--- src/rtl/mul_div_pkg.sv ---
// Shared encodings for the iterative multiply/divide unit.
package mul_div_pkg;

    typedef enum logic {
        OP_MUL = 1'b0,
        OP_DIV = 1'b1
    } op_e;

    typedef enum logic [1:0] {
        S_IDLE = 2'd0,
        S_RUN  = 2'd1,
        S_DONE = 2'd2
    } state_e;

endpackage

--- src/rtl/mul_div_datapath.sv ---
// Iterative shift-add multiply / restoring divide, one step per cycle.
// Divide step is built only with MUL_DIV_UNIT_DIV_EN; otherwise DIV yields zero.
module mul_div_datapath
    import mul_div_pkg::*;
#(
    parameter int OPW = 16
) (
    input  logic             clk,
    input  logic             rst,
    input  logic             load,
    input  logic             step,
    input  op_e              op,
    input  logic [OPW-1:0]   op_a,
    input  logic [OPW-1:0]   op_b,
    output logic             last,
    output logic [2*OPW-1:0] result
);
    localparam int CW = $clog2(OPW + 1);

    // acc holds the product high half / partial remainder; sh holds the
    // multiplier being consumed / the dividend turning into the quotient.
    op_e            op_r;
    logic [OPW-1:0] b_r;
    logic [OPW-1:0] acc;
    logic [OPW-1:0] sh;
    logic [CW-1:0]  cnt;
    logic [OPW:0]   mul_sum;
    logic [OPW-1:0] acc_nxt;
    logic [OPW-1:0] sh_nxt;

    assign mul_sum = {1'b0, acc} + (sh[0] ? {1'b0, b_r} : '0);
    assign last    = (cnt == CW'(OPW - 1));

`ifdef MUL_DIV_UNIT_DIV_EN
    logic [OPW:0] rem_sh;
    assign rem_sh = {acc, sh[OPW-1]};

    // A zero divisor always "fits", giving all-ones quotient and rem = dividend.
    always_comb begin
        acc_nxt = mul_sum[OPW:1];
        sh_nxt  = {mul_sum[0], sh[OPW-1:1]};
        if (op_r == OP_DIV) begin
            if (rem_sh >= {1'b0, b_r}) begin
                acc_nxt = OPW'(rem_sh - {1'b0, b_r});
                sh_nxt  = {sh[OPW-2:0], 1'b1};
            end else begin
                acc_nxt = rem_sh[OPW-1:0];
                sh_nxt  = {sh[OPW-2:0], 1'b0};
            end
        end
    end

    assign result = {acc, sh};
`else
    always_comb begin
        acc_nxt = mul_sum[OPW:1];
        sh_nxt  = {mul_sum[0], sh[OPW-1:1]};
    end

    assign result = (op_r == OP_DIV) ? '0 : {acc, sh};
`endif

    always_ff @(posedge clk) begin
        if (rst) begin
            op_r <= OP_MUL;
            b_r  <= '0;
            acc  <= '0;
            sh   <= '0;
            cnt  <= '0;
        end else if (load) begin
            op_r <= op;
            b_r  <= (op == OP_DIV) ? op_b : op_a;
            acc  <= '0;
            sh   <= (op == OP_DIV) ? op_a : op_b;
            cnt  <= '0;
        end else if (step) begin
            acc  <= acc_nxt;
            sh   <= sh_nxt;
            cnt  <= cnt + 1'b1;
        end
    end

endmodule

--- src/rtl/mul_div_unit.sv ---
// Unsigned multiply/divide unit with register-file writeback handshake.
// Divide datapath is present only when MUL_DIV_UNIT_DIV_EN is defined.
module mul_div_unit
    import mul_div_pkg::*;
#(
    parameter int OPW  = 16,
    parameter int RESW = 2 * OPW,
    parameter int IDXW = 4
) (
    input  logic            clk,
    input  logic            rst,
    input  logic            in_valid,
    output logic            in_ready,
    input  logic            op,
    input  logic [OPW-1:0]  op_a,
    input  logic [OPW-1:0]  op_b,
    input  logic [IDXW-1:0] dest,
    output logic            wb_en,
    output logic [RESW-1:0] wb_data,
    output logic [IDXW-1:0] wb_reg,
    output logic            busy
);
    state_e             state;
    state_e             state_nxt;
    logic               accept;
    logic               last;
    logic [2*OPW-1:0]   result;
    logic [IDXW-1:0]    dest_r;

    assign accept = in_valid && in_ready;

    always_ff @(posedge clk) begin
        if (rst) state <= S_IDLE;
        else     state <= state_nxt;
    end

    always_comb begin
        state_nxt = state;
        case (state)
            S_IDLE:  if (accept) state_nxt = S_RUN;
            S_RUN:   if (last)   state_nxt = S_DONE;
            S_DONE:  state_nxt = S_IDLE;
            default: state_nxt = S_IDLE;
        endcase
    end

    always_comb begin
        in_ready = (state == S_IDLE);
        busy     = (state != S_IDLE);
        wb_en    = (state == S_DONE);
    end

    // Index is held with the result until the next request replaces it.
    always_ff @(posedge clk) begin
        if (rst)         dest_r <= '0;
        else if (accept) dest_r <= dest;
    end

    mul_div_datapath #(
        .OPW(OPW)
    ) u_dp (
        .clk    (clk),
        .rst    (rst),
        .load   (accept),
        .step   (state == S_RUN),
        .op     (op_e'(op)),
        .op_a   (op_a),
        .op_b   (op_b),
        .last   (last),
        .result (result)
    );

    assign wb_data = RESW'(result);
    assign wb_reg  = dest_r;

endmodule

--- config.mk ---
export PLATFORM = asap7
export DESIGN_NAME = mul_div_unit
export DESIGN_NICKNAME = d
export VERILOG_FILES = /design/src/rtl/mul_div_pkg.sv /design/src/rtl/mul_div_datapath.sv /design/src/rtl/mul_div_unit.sv
export SDC_FILE = /design/constraint.sdc
export NUM_CORES = 1
export LEC_CHECK = 0
export ABC_AREA = 1
export CAP_MARGIN = 20
export CORE_ASPECT_RATIO = 1.75
export CORE_MARGIN = 1.5
export CORE_UTILIZATION = 58
export CORNER = TC
export DETAILED_ROUTE_END_ITERATION = 6
export DONT_BUFFER_PORTS = 1
export GPL_TIMING_DRIVEN = 0
export PLACE_DENSITY = 0.79
export SYNTH_ARGS = -nofsm -noshare
export SYNTH_HDL_FRONTEND = slang
export SYNTH_HIERARCHICAL = 1
export SYNTH_MINIMUM_KEEP_SIZE = 0
export SYNTH_SLANG_ARGS = --single-unit
--- constraint.sdc ---
# times in ps, capacitances in fF
create_clock -name clk -period 337 [get_ports clk]
set_clock_uncertainty 15 [all_clocks]
set_input_delay 0 -clock clk [delete_from_list [all_inputs] [get_ports clk]]
set_output_delay 0 -clock clk [all_outputs]
set_load 0.5 [all_outputs]
--- asap7_excerpts/config.mk ---
# Excerpt of asap7/config.mk
# A value set with ?= is a default, which the design's own settings replace.
export DONT_USE_CELLS          = *x1p*_ASAP7* *xp*_ASAP7*
export DONT_USE_CELLS          += SDF* ICG*
export IO_PLACER_H             ?= M4
export IO_PLACER_V             ?= M5
export MIN_ROUTING_LAYER       ?= M2
export MIN_CLK_ROUTING_LAYER   ?= M4
export MAX_ROUTING_LAYER       ?= M7
--- asap7_excerpts/tech.lef ---
# Excerpt of asap7/lef/asap7_tech_1x_201209.lef
LAYER M2
  TYPE ROUTING ;
  DIRECTION HORIZONTAL ;
  WIDTH 0.018 ;
  PITCH 0.045 0.036 ;
END M2
LAYER M3
  TYPE ROUTING ;
  DIRECTION VERTICAL ;
  PITCH 0.036 ;
  WIDTH 0.018 ;
END M3
LAYER M4
  TYPE ROUTING ;
  DIRECTION HORIZONTAL ;
  PITCH 0.048 ;
  WIDTH 0.024 ;
END M4
LAYER M5
  TYPE ROUTING ;
  DIRECTION VERTICAL ;
  PITCH 0.048 ;
  WIDTH 0.024 ;
END M5
LAYER M6
  TYPE ROUTING ;
  DIRECTION HORIZONTAL ;
  PITCH 0.064 ;
  WIDTH 0.032 ;
END M6
LAYER M7
  TYPE ROUTING ;
  DIRECTION VERTICAL ;
  PITCH 0.064 ;
  WIDTH 0.032 ;
  TYPE ROUTING ;
  DIRECTION VERTICAL ;
END M7
# Excerpt of asap7/lef/asap7sc7p5t_28_R_1x_220121a.lef
SITE asap7sc7p5t
  CLASS CORE ;
  SIZE 0.054 BY 0.270 ;
END asap7sc7p5t
--- asap7_excerpts/setRC.tcl ---
# Excerpt of asap7/setRC.tcl
# Resistance in kohm and capacitance in fF, per um of wire. Final timing uses extracted values instead.
set_layer_rc -layer M2 -resistance 4.62311E-02 -capacitance 1.84542E-01
set_layer_rc -layer M3 -resistance 3.63251E-02 -capacitance 1.53955E-01
set_layer_rc -layer M4 -resistance 2.03083E-02 -capacitance 1.89434E-01
set_layer_rc -layer M5 -resistance 1.93005E-02 -capacitance 1.71593E-01
set_layer_rc -layer M6 -resistance 1.18619E-02 -capacitance 1.76146E-01
set_layer_rc -layer M7 -resistance 1.25311E-02 -capacitance 1.47030E-01
set_wire_rc -signal -resistance 3.23151E-02 -capacitance 1.73323E-01
set_wire_rc -clock -resistance 5.13971E-02 -capacitance 1.44549E-01
--- asap7_excerpts/cells.lib ---
/* Excerpt of the cell library that the flow read, with its values unchanged. Cells: for some kinds
   of gate, the type with the most total area after synthesis of the first run. Some cells of the
   worst setup path after layout of the first run are included. Delay tables are given for some arcs
   of that path. Of an arc's conditions, only those that set its delay on the path are kept. The
   other tables are samples, cut to their first index points. All files have the units and
   conditions of the first. Everything else is left out. */
/* asap7/lib/NLDM/asap7sc7p5t_AO_RVT_TT_nldm_211120.lib.gz */
library (asap7sc7p5t_AO_RVT_TT_nldm_211120) {
  delay_model : table_lookup;
  capacitive_load_unit (1,ff);
  leakage_power_unit : "1pW";
  time_unit : "1ps";
  voltage_unit : "1V";
  nom_temperature : 25;
  nom_voltage : 0.7;
  operating_conditions (PVT_0P7V_25C) {
    process : 1;
    temperature : 25;
    voltage : 0.7;
  }
  lu_table_template (delay_template_7x7_x1) {
    variable_1 : input_net_transition;
    variable_2 : total_output_net_capacitance;
  }
  cell (AOI21x1_ASAP7_75t_R) {
    area : 0.11664;
    leakage_power () {
      value : 126.959;
    }
    pin (Y) {
      direction : output;
      function : "(!A1 * !B) + (!A2 * !B)";
      timing () {
        related_pin : "A2";
        timing_sense : negative_unate;
        timing_type : combinational;
        cell_fall (delay_template_7x7_x1) {
          index_1 ("5, 10, 20, 40, 80, 160, 320");
          index_2 ("0.36, 0.72, 1.44, 2.88, 5.76, 11.52, 23.04");
          values ( \
            "6.73673, 7.811, 9.91174, 14.0489, 22.2616, 38.611, 71.2848", \
            "7.90629, 9.02455, 11.1392, 15.2868, 23.5011, 39.8788, 72.515", \
            "9.68339, 10.9649, 13.3614, 17.7008, 25.9404, 42.3269, 74.9015", \
            "12.2613, 13.8808, 16.7794, 21.8327, 30.7354, 47.1422, 79.8268", \
            "15.6422, 17.7701, 21.5903, 27.9274, 38.5339, 56.5924, 89.5696", \
            "19.6547, 22.5813, 27.8031, 36.315, 50.07, 71.9554, 108.557", \
            "24.397, 28.3656, 35.4219, 46.8271, 65.4933, 93.9671, 138.275" \
          );
        }
      }
    }
    pin (A1) {
      direction : input;
      capacitance : 1.11252;
    }
    pin (A2) {
      direction : input;
      capacitance : 0.963289;
    }
    pin (B) {
      direction : input;
      capacitance : 1.13437;
    }
  }
}
/* asap7/lib/NLDM/asap7sc7p5t_SEQ_RVT_TT_nldm_220123.lib */
library (asap7sc7p5t_SEQ_RVT_TT_nldm_220123) {
  power_lut_template (passive_power_template_7x1) {
    variable_1 : input_transition_time;
  }
  cell (DFFHQNx1_ASAP7_75t_R) {
    area : 0.2916;
    leakage_power () {
      value : 229.737;
    }
    pin (QN) {
      direction : output;
      function : "IQN";
    }
    pin (CLK) {
      direction : input;
      capacitance : 0.474736;
      internal_power () {
        when : "(!D * !QN)";
        fall_power (passive_power_template_7x1) {
          index_1 ("5, 10, 20");
          values ( \
            "0.573837, 0.570405, 0.564506" \
          );
        }
      }
    }
    pin (D) {
      direction : input;
      capacitance : 0.558822;
    }
    ff (IQN,IQNN) {
      clocked_on : "CLK";
      next_state : "!D";
    }
  }
}
/* asap7/lib/NLDM/asap7sc7p5t_SIMPLE_RVT_TT_nldm_211120.lib.gz */
library (asap7sc7p5t_SIMPLE_RVT_TT_nldm_211120) {
  lu_table_template (delay_template_7x7_x1) {
    variable_1 : input_net_transition;
    variable_2 : total_output_net_capacitance;
  }
  cell (FAx1_ASAP7_75t_R) {
    area : 0.20412;
    pin (CON) {
      direction : output;
      function : "(!A * !B) + (!A * !CI) + (!B * !CI)";
      timing () {
        related_pin : "B";
        timing_sense : negative_unate;
        timing_type : combinational;
        when : "(A * !CI)";
        cell_fall (delay_template_7x7_x1) {
          index_1 ("5, 10, 20, 40, 80, 160, 320");
          index_2 ("0.72, 1.44, 2.88, 5.76, 11.52, 23.04, 46.08");
          values ( \
            "15.7231, 19.987, 28.323, 44.902, 77.5839, 142.936, 273.584", \
            "17.213, 21.5257, 29.8683, 46.3445, 79.1038, 144.464, 275.067", \
            "20.4718, 24.7767, 33.1976, 49.7263, 82.5857, 147.902, 278.431", \
            "26.1427, 31.0518, 39.6323, 56.3047, 89.08, 154.502, 285.005", \
            "34.0301, 40.6195, 51.7009, 69.926, 102.826, 168.187, 298.465", \
            "44.0938, 53.0143, 67.971, 91.7426, 129.305, 194.483, 325.21", \
            "56.9981, 68.8583, 88.4316, 121.075, 171.821, 248.868, 379.716" \
          );
        }
      }
    }
    pin (SN) {
      direction : output;
      function : "(A * B * !CI) + (A * !B * CI) + (!A * B * CI) + (!A * !B * !CI)";
    }
    pin (A) {
      direction : input;
      capacitance : 1.82696;
    }
    pin (B) {
      direction : input;
      capacitance : 1.99671;
    }
    pin (CI) {
      direction : input;
      capacitance : 1.49446;
    }
  }
  cell (NOR2x1_ASAP7_75t_R) {
    area : 0.08748;
    leakage_power () {
      value : 82.0628;
    }
    pin (Y) {
      direction : output;
      function : "(!A * !B)";
    }
    pin (A) {
      direction : input;
      capacitance : 1.00136;
    }
    pin (B) {
      direction : input;
      capacitance : 1.01718;
    }
  }
  cell (NOR3x1_ASAP7_75t_R) {
    area : 0.16038;
    pin (Y) {
      direction : output;
      function : "(!A * !B * !C)";
      timing () {
        related_pin : "C";
        timing_sense : negative_unate;
        timing_type : combinational;
        cell_fall (delay_template_7x7_x1) {
          index_1 ("5, 10, 20, 40, 80, 160, 320");
          index_2 ("0.72, 1.44, 2.88, 5.76, 11.52, 23.04, 46.08");
          values ( \
            "11.7411, 14.3339, 19.2922, 28.8843, 47.8116, 85.3838, 160.303", \
            "13.4164, 16.0082, 21.0258, 30.6595, 49.614, 87.1854, 162.123", \
            "16.862, 19.4781, 24.4035, 34.028, 52.8064, 90.4229, 165.378", \
            "22.7289, 25.9402, 31.5475, 41.219, 59.9413, 97.4665, 172.352", \
            "30.9844, 35.3639, 42.6859, 54.9793, 74.7082, 112.016, 186.539", \
            "42.6988, 48.478, 58.1734, 74.6701, 100.455, 141.363, 215.753", \
            "59.802, 67.2251, 80.3702, 102.63, 137.595, 191.352, 274.536" \
          );
        }
      }
    }
    pin (A) {
      direction : input;
      capacitance : 1.31584;
    }
    pin (B) {
      direction : input;
      capacitance : 1.27821;
    }
    pin (C) {
      direction : input;
      capacitance : 1.2352;
    }
  }
}
Cells and area after synthesis of the first run, for the excerpt's cell types
Instances and area
  DFFHQNx1: count 60, area 17.496 µm²
  AOI21x1: count 57, area 6.648 µm²
  NOR2x1: count 76, area 6.648 µm²
  NOR3x1: count 2, area 0.321 µm²
  FAx1: count 1, area 0.204 µm²
  other types (24): count 376, area 35.604 µm²
  all cells: count 572, area 66.922 µm²

Slew, load and delay along the final worst setup path of the first run
Loads are pin plus wire capacitance. Wire resistance can move a delay away from a plain table lookup.
Launch
  path type: register to register
  launch clock arrival: 61.3 ps
Arcs
  DFFHQNx1: arc CLK to QN, edges rise to rise, wire delay to the input 0.0 ps, input transition 22.5 ps, load 1.41 fF, cell delay 57.2 ps, arrival at the output 118.5 ps
  BUFx6f: arc A to Y, edges rise to rise, wire delay to the input 0.1 ps, input transition 24.3 ps, load 12.41 fF, cell delay 27.3 ps, arrival at the output 145.9 ps
  NOR2x2: arc B to Y, edges rise to fall, wire delay to the input 2.0 ps, input transition 24.6 ps, load 3.22 fF, cell delay 16.6 ps, arrival at the output 164.5 ps
  NAND2x2: arc A to Y, edges fall to rise, wire delay to the input 0.3 ps, input transition 22.0 ps, load 2.81 fF, cell delay 19.1 ps, arrival at the output 183.9 ps
  FAx1: arc B to CON, edges rise to fall, wire delay to the input 0.1 ps, input transition 23.6 ps, load 1.63 fF, cell delay 27.0 ps, arrival at the output 211.1 ps
  INVx1: arc A to Y, edges fall to rise, wire delay to the input 0.1 ps, input transition 39.8 ps, load 1.28 fF, cell delay 19.5 ps, arrival at the output 230.7 ps
  NOR3x1: arc C to Y, edges rise to fall, wire delay to the input 0.1 ps, input transition 21.9 ps, load 1.19 fF, cell delay 19.1 ps, arrival at the output 249.9 ps
  AOI21x1: arc A2 to Y, edges fall to rise, wire delay to the input 0.1 ps, input transition 22.9 ps, load 3.12 fF, cell delay 24.4 ps, arrival at the output 274.4 ps
  INVx1: arc A to Y, edges rise to fall, wire delay to the input 0.3 ps, input transition 35.2 ps, load 1.73 fF, cell delay 17.9 ps, arrival at the output 292.7 ps
  NAND2x1: arc B to Y, edges fall to rise, wire delay to the input 0.2 ps, input transition 20.4 ps, load 1.34 fF, cell delay 16.3 ps, arrival at the output 309.2 ps
  AOI21x1: arc A2 to Y, edges rise to fall, wire delay to the input 0.2 ps, input transition 20.1 ps, load 4.07 fF, cell delay 20.7 ps, arrival at the output 330.1 ps
  OR2x2: arc B to Y, edges fall to fall, wire delay to the input 1.0 ps, input transition 32.3 ps, load 1.02 fF, cell delay 29.9 ps, arrival at the output 361.0 ps
  AOI21x1: arc A2 to Y, edges fall to rise, wire delay to the input 0.1 ps, input transition 10.1 ps, load 0.62 fF, cell delay 11.3 ps, arrival at the output 372.4 ps
At the end point
  arrival: 372.4 ps
  required time: 371.8 ps
  setup slack: -0.7 ps

==> results of run 1 <==
timing repair:
| action | CTS | global route |
|---|---|---|
| resized for setup | 3 | 3 |
| gates cloned | 0 | 0 |
| hold buffers | 139 | 24 |
| pin swaps | 4 | 2 |
| hold endpoints to repair | 40 | 14 |
| setup buffers | 2 | 5 |
| endpoints found under the setup margin | 11 | 30 |
metrics by stage:
step / hold WS (ps) / utilization, % / total power (W) / instance area [um2] / setup slack (ps)
after floorplan: -20.29 / - / 0.0003808 / 66.92 / 3.085
after global placement: -19.80 / 61.51 / 0.0003955 / 69.95 / -21.27
after detailed placement: -19.68 / 61.51 / 0.0003974 / 69.95 / -27.58
after CTS: -22.64 / 72.51 / 0.0006287 / 82.46 / -2.442
after global routing: 0.4700 / 74.51 / 0.0006568 / 84.74 / -10.32
final: 2.832 / 74.51 / 0.0006434 / 84.74 / -0.6545
path summary, 6_finish.rpt:
| kind | cells past startpoint | from | to | slack (ps) |
|---|---|---|---|---|
| setup reg to reg | 12 | u_dp/sh[0] | u_dp/acc[11] | -0.7 |
| hold / removal | 5 | op_a[13] | u_dp/sh[13] | 3 |
| setup / recovery | 12 | u_dp/sh[0] | u_dp/acc[11] | -0.7 |
| hold reg to reg | 1 | u_dp/cnt[3] | u_dp/cnt[3] | 47 |
metal layers:
metal | global-route usage, % | wire length (um) | up-vias
M1 | - | - | 2216
M2 | 18.34 | 529 | 3019
M3 | 25.73 | 1012 | 323
M4 | 2.709 | 128 | 76
M5 | 3.967 | 87 | 2
M6 | 0 | 2 | 2
M7 | 0 | 3 | -
worst max-delay path, stage by stage (launching register included):
cell	delay [ps]
DFFHQNx1_ASAP7_75t_R	57
BUFx6f_ASAP7_75t_R	27
NOR2x2_ASAP7_75t_R	17
NAND2x2_ASAP7_75t_R	19
FAx1_ASAP7_75t_R	27
INVx1_ASAP7_75t_R	19
NOR3x1_ASAP7_75t_R	19
AOI21x1_ASAP7_75t_R	24
INVx1_ASAP7_75t_R	18
NAND2x1_ASAP7_75t_R	16
AOI21x1_ASAP7_75t_R	21
OR2x2_ASAP7_75t_R	30
AOI21x1_ASAP7_75t_R	11
layout make-up:
type	instances	area [um2]
flip-flops and latches	60	17.50
fillers	500	28.99
plain buffers	26	2.260
repair buffers	170	12.50
clock buffers	14	1.997
clock inverters	2	0.2187
multi-input cells	404	43.64
inverters	81	3.601
well taps	104	3.033
placed cells by master (no fill, tap or decap), types with 3 or more instances in the layout:
cell	synthesis	layout
BUFx3_ASAP7_75t_R	1	9
AND2x2_ASAP7_75t_R	21	21
AO22x1_ASAP7_75t_R	13	13
AO32x1_ASAP7_75t_R	4	4
OAI21x1_ASAP7_75t_R	34	34
NAND2x2_ASAP7_75t_R	3	4
INVx2_ASAP7_75t_R	2	4
BUFx4_ASAP7_75t_R	0	9
BUFx2_ASAP7_75t_R	22	184
AOI21x1_ASAP7_75t_R	57	57
NOR2x2_ASAP7_75t_R	16	18
NAND3x1_ASAP7_75t_R	3	3
AND3x1_ASAP7_75t_R	7	7
DFFHQNx1_ASAP7_75t_R	60	60
XOR2x2_ASAP7_75t_R	25	25
INVx1_ASAP7_75t_R	79	77
AO21x1_ASAP7_75t_R	44	44
OA21x2_ASAP7_75t_R	52	52
NOR2x1_ASAP7_75t_R	76	74
NAND2x1_ASAP7_75t_R	35	34
power by group:
part	total (W)	switching (W)	internal, W
logic	0.000188	0.0000963	0.0000916
registers	0.000249	0.0000179	0.000231
clock network	0.000206	0.0000897	0.000117
total	0.000643	0.000204	0.000440
kinds of logic after synthesis:
family | after synthesis | synth area share, %
AOI/OAI and AO/OA | 206 | 33.31
and+or+nand+nor | 170 | 24.81
buffers and inverters | 108 | 8.911
DFF | 60 | 26.14
xor gates and xnor gates | 27 | 6.514
adders and majority gates | 1 | 0.3050
==> out/results.md, run 1 <==
- 3 — CTS H-Tree Depth
- 372 ps — Worst Path Arrival
- 0.5938 — routability congestion estimate from global placement
- 24 ps — register clock-pin slew on the reported worst setup and hold paths
- 676 — dpl cells
- built — TritonCTS clock tree
- register — crit start category
- DFFHQNx1_ASAP7_75t_R — Synth area leader
- setup timing — violated checks
- 613 — nets in the synthesized netlist
- register to register — class of the most critical setup path
- 2962 MHz — max frequency
- 5583 — vias in the first global route
- 26.62% — P&R area growth vs syn
- 1 — Final setup viols
- DFFHQNx1_ASAP7_75t_R — top_reg_cell synth
- true — RSZ-0062 raised after global routing
- 2 — maximum clock insertion buffer count
- 2.049 um — mean routed wirelength per cell
- 6.548 — detail-routed via count per cell
- 60 — number of sinks handled by clock tree synthesis
- 10 — maximum fanout count along the critical path
- 861 — final instance count without filler cells
- 60 — register bit count reported by yosys
- 11.12 um — die span in x
- 0 — Fin. Hold Viols
- 66.92 um2 — Post-Synthesis Cell Area
- 0.1170 um2 — mean area per synthesized cell
- 78.24% — Rel. slew slack
- 0 — GRT Residual Overflow
- 372 ps — critical path data required time
- 26.14% — share of synthesized area occupied by flip-flops and latches
- finished, violations left — outcome
- 0 — final-report max-slew violation count
- 44.78% — ratio of cells with drive above 1 in the final layout
- 79 — I/O pins
- 191.3 um2 — total die area
- primary input to register — hold crit path type
- 33 — Synth warnings
- 0 — max-cap violation count
- -0.6545 ps — setup slack of the critical path after layout
- 1.764 mm — routed wire length
- 69.62 ps — actual transition at the worst max-transition pin
- 0 — post-detailed-route DRC marker count
- 0% — Synth async-reset ratio
- BUFx4_ASAP7_75t_R — Root Buffer
- INVx1_ASAP7_75t_R — most common cell in the synthesized netlist
- 29 — count of different cell masters after synthesis
- 0 — port bufs
- 58.85% — initial standard-cell utilization of the core
- 9 — number of buffers created by CTS
- 73.74 nW — leakage power figure
- 26.14% — portion of synthesized cell area occupied by the leading cell type
- 52 — Site Rows
- 1.193 mm — HPWL Detailed
- 7593 nW/um2 — power density relative to cell area
- u_dp/acc (16), u_dp/b_r (16), u_dp/sh (16) — registers with the most flip-flops
- 17.21 um — Vert. Die Dim
- 15 — pin count of the biggest net entering global routing
- 793 — number of nets at the end of the flow
- 0 — antenna fix cells
- 4 — first-pass detailed-route iteration total
- 113.7 um2 — Floorplan Core Area
- 3.014 mV — Max IR drop VDD
- -0.6545 ps — setup tns final
- 100.2% — share of the cycle needed by the critical path after routing
- 2.652 mm — first-pass GRT wire length
- 5638 — Vias
- 572 — number of cells produced by synthesis
- 0 — Final ANT Viol Nets
- 337.7 ps — minimum clock period after layout
- register — Setup crit end kind
- 66 — iteration-0 DRC count of the detailed router
- 10.66% — combined global-route utilization of all metal layers
- 62 ps — worst-skew pair later-pin latency
- INVx1_ASAP7_75t_R, NOR2x1_ASAP7_75t_R, DFFHQNx1_ASAP7_75t_R — top cells by instance count after synthesis
- DFFHQNx1_ASAP7_75t_R, NOR2x1_ASAP7_75t_R, AOI21x1_ASAP7_75t_R, OA21x2_ASAP7_75t_R, XOR2x2_ASAP7_75t_R — largest cells by area after synthesis
Note: power is estimated with default switching activity, not from simulation.
==> run 2: changes to the inputs <==
--- a/config.mk
+++ b/config.mk
@@ -5,7 +5,6 @@
 export SDC_FILE = /design/constraint.sdc
 export NUM_CORES = 1
 export LEC_CHECK = 0
-export ABC_AREA = 1
 export CAP_MARGIN = 20
 export CORE_ASPECT_RATIO = 1.75
 export CORE_MARGIN = 1.5
==> run 2 against run 1 <==
Net effect:
- the flow finishes with violations (hold timing, setup timing)
- non-clock buffer count rose by 52
- count of clock-buffer cells in the layout down 2
- critical path depth fell by 2
- critical endpoint is now u_dp/acc[15]
- largest power group unchanged
==> out/results.md, run 2 <==
- finished, violations left — outcome
- hold timing, setup timing — violated checks
- op_b[8] — critical hold path startpoint
- 77.53% — Rel. slew slack, -0.71 points
- 0 — post-detailed-route DRC marker count, unchanged
- 59.65% — initial standard-cell utilization of the core, +0.81 points
- u_dp/sh[0] — worst flop-to-flop path startpoint
- 65 ps — worst-skew pair later-pin latency, +3 ps
- 0.0006807 W — Total Power, +5.8%
- 0 — port bufs, unchanged
- 4 — maximum fanout count along the critical path, -6
- u_dp/acc (16), u_dp/b_r (16), u_dp/sh (16) — registers with the most flip-flops
- -46 ps — reg-to-reg slack, setup, -46 ps
- BUFx2_ASAP7_75t_R, INVx1_ASAP7_75t_R, DFFHQNx1_ASAP7_75t_R, NAND2x1_ASAP7_75t_R, AND2x2_ASAP7_75t_R — most used cells in the layout excluding fill and tap cells
- 581 — number of cells produced by synthesis, +1.6%
- 2 — maximum clock insertion buffer count, unchanged
- 3 — CTS H-Tree Depth, unchanged
- compound AO/OA/AOI/OAI gates — combinational family with the most area after synthesis
- INVx1_ASAP7_75t_R — most common cell in the synthesized netlist
- 596 um — wire length on M2, +13%
- 5814 — vias in the first global route, +4.1%
- 828 — number of nets at the end of the flow, +4.4%
- BUFx4_ASAP7_75t_R — Root Buffer
- 6 — number of cells on the worst hold path, +1
- 22.48% — share of synthesized cell area in and, or, nand and nor gates, -2.3 points
- primary input to register — hold crit path type
- 10 — r2r worst-path depth, -2
- built — TritonCTS clock tree
- 2.289 mm — routed wire length, +30%
- -46.36 ps — setup slack of the critical path after layout, -45.71 ps
- 0 — antenna fix cells, unchanged
- 115.2 um2 — Floorplan Core Area, +1.3%
- 0 — max-cap violation count, unchanged
- 7.561 — detail-routed via count per cell, +15%
- 60 — number of sinks handled by clock tree synthesis, unchanged
- 383.4 ps — minimum clock period after layout, +45.71 ps
- 428 ps — Worst Path Arrival, +56 ps
- 17.40 um — Vert. Die Dim, +1.1%
- 1.251% — adder-cell share of the synthesized area, +0.95 points
- 11.23 um — die span in x, +0.99%
- 0 — final-report max-slew violation count, unchanged
- u_dp/sh[0] — start point of the critical path
- 9 — number of buffers created by CTS, unchanged
- 1.198 mm — HPWL Detailed, +0.41%
- -1.003 ps — Hold Worst Slack, -3.835 ps
- 11.69% — combined global-route utilization of all metal layers, +1.0 points
- register — crit start category
- DFFHQNx1_ASAP7_75t_R, NAND2x1_ASAP7_75t_R, OA211x2_ASAP7_75t_R, AOI211x1_ASAP7_75t_R, INVx1_ASAP7_75t_R — largest cells by area after synthesis
- DFFHQNx1_ASAP7_75t_R — Synth area leader
- 195.4 um2 — total die area, +2.1%
- DFFHQNx1_ASAP7_75t_R — top_reg_cell synth
- 7.508% — post-synthesis share of cell area spent on xor and xnor gates, +0.99 points
- 19 — pin count of the biggest net entering global routing, +4
- 2609 MHz — max frequency, -12%
- 60 — register bit count reported by yosys, unchanged
- register to register — class of the most critical setup path
- 4 — first-pass detailed-route iteration total, unchanged
- 6775 — Vias, +20%
- register — Setup crit end kind
- 82.84 nW — leakage power figure, +12%
- 162 — iteration-0 DRC count of the detailed router, +150%
- 15 — Final setup viols, +14
- 71.90 ps — actual transition at the worst max-transition pin, +2.280 ps
- 0.1183 um2 — mean area per synthesized cell, +1.1%
- 3.436 mV — Max IR drop VDD, +14%
- 79 — I/O pins, unchanged
- 0.5836 — routability congestion estimate from global placement, -1.7%
- 382 ps — critical path data required time, +10 ps
- 0 — Final ANT Viol Nets, unchanged
- 55.68% — ratio of cells with drive above 1 in the final layout, +11 points
- 25 ps — register clock-pin slew on the reported worst setup and hold paths, about the same
- 52 — Site Rows, unchanged
- 2.886 mm — first-pass GRT wire length, +8.8%
- 77.91% — Finished Core Util, +3.4 points
- 0% — Synth async-reset ratio, unchanged
- 33 — Synth warnings, unchanged
- 2.555 um — mean routed wirelength per cell, +25%
- true — RSZ-0062 raised after global routing
- 30.60% — P&R area growth vs syn
- 113.8% — share of the cycle needed by the critical path after routing, +14 points
- 31.71% — complex-gate fraction of the synthesized area, -1.6 points
- 25.45% — share of synthesized area occupied by flip-flops and latches, -0.69 points
- BUFx2_ASAP7_75t_R — leading cell type in the layout, fill and taps excluded
- 25.45% — portion of synthesized cell area occupied by the leading cell type, -0.69 points
- 0 — GRT Residual Overflow, unchanged
- 1.262 mm — sum of M3 wire segment lengths after detailed routing, +25%
- 269 um — routed length on M4, +110%
- 68.75 um2 — Post-Synthesis Cell Area, +2.7%
- 1 — Fin. Hold Viols, +1
- 622 — nets in the synthesized netlist, +1.5%
- 38 — count of different cell masters after synthesis, +31%
- 7581 nW/um2 — power density relative to cell area, -0.16%
- INVx1_ASAP7_75t_R, DFFHQNx1_ASAP7_75t_R, NAND2x1_ASAP7_75t_R — top cells by instance count after synthesis
[run 2: cell types whose count changed after synthesis, sizes merged, moves of 23 or more]
cell   delta
OA211    +35
OA21     -23
AOI21    -32
BUF      +26
XNOR2    +23
NOR2     -68
OAI21    -30
[run 2: kinds of logic after synthesis]
| group | after synthesis |
|---|---|
| flops | 60 |
| buf+inv | 140 |
| fa+ha+maj | 6 |
| simple gates | 172 |
| xor+xnor | 32 |
| compound gates | 171 |
[run 2: metal layers]
metal / vias up / part of all wire [%] / GRT usage (%)
M2: 3498 / 26 / 19.27
M7: - / 0 / 0
M5: 0 / 7.0 / 4.725
M1: 2349 / - / -
M6: 0 / 0 / 0
M3: 763 / 55 / 28.12
M4: 165 / 12 / 3.696
[run 2: critical path: stages (launching register included)]
cell and delay [ps]:
DFFHQNx1_ASAP7_75t_R 61, BUFx6f_ASAP7_75t_R 24, BUFx6f_ASAP7_75t_R 17, OR3x1_ASAP7_75t_R 21, FAx1_ASAP7_75t_R 31, AO32x1_ASAP7_75t_R 42, OR4x1_ASAP7_75t_R 48, AO31x2_ASAP7_75t_R 24
AO32x1_ASAP7_75t_R 37, AO21x1_ASAP7_75t_R 23, OA211x2_ASAP7_75t_R 34
[run 2: area by class of cell]
cell class,instances,area [um2]
clock buffers,12,1.997
plain buffers,51,4.243
clock inverters,4,0.3937
multi-input cells,381,43.65
fillers,390,25.46
inverters,87,3.878
flip-flops and latches,60,17.53
repair buffers,197,15.06
well taps,104,3.033
[run 2: report_power, final]
part	switching, W	internal (W)	leakage, nW
sequential	0.0000150	0.000229	13.6
clock	0.000100	0.000126	3.30
combinational	0.000105	0.000105	65.9
total	0.000220	0.000460	82.8
[run 2: stage by stage]
| step | cells | area (um2) | setup slack (ps) | hold WS, ps | TNS [ps] |
|---|---|---|---|---|---|
| final | 896 | 89.78 | -46.36 | -1.003 | -380.1 |
| after global routing | 896 | 89.78 | -55.06 | -0.4722 | -481.5 |
| after CTS | 849 | 85.37 | -46.55 | -24.42 | -314.9 |
| after detailed placement | 685 | 72.14 | -80.25 | -3.566 | -420.0 |
| after global placement | 685 | 72.14 | -76.74 | -3.957 | -390.0 |
| after floorplan | 581 | 69.11 | -48.93 | -4.339 | -216.4 |
[run 2: worst paths after layout]
check                               endpoint
worst max-delay path            u_dp/acc[15]
worst min-delay path             u_dp/b_r[8]
worst max register to register  u_dp/acc[15]
worst min register to register    u_dp/sh[7]
[run 2: timing repair]
item                       in CTS  in global routing
gates resized for setup         6                 15
hold endpoints to repair       40                 15
setup endpoints to repair       8                 28
pin swaps                      13                 18
setup buffers                   8                 13
gates cloned                    0                  2
hold buffers                  142                 33
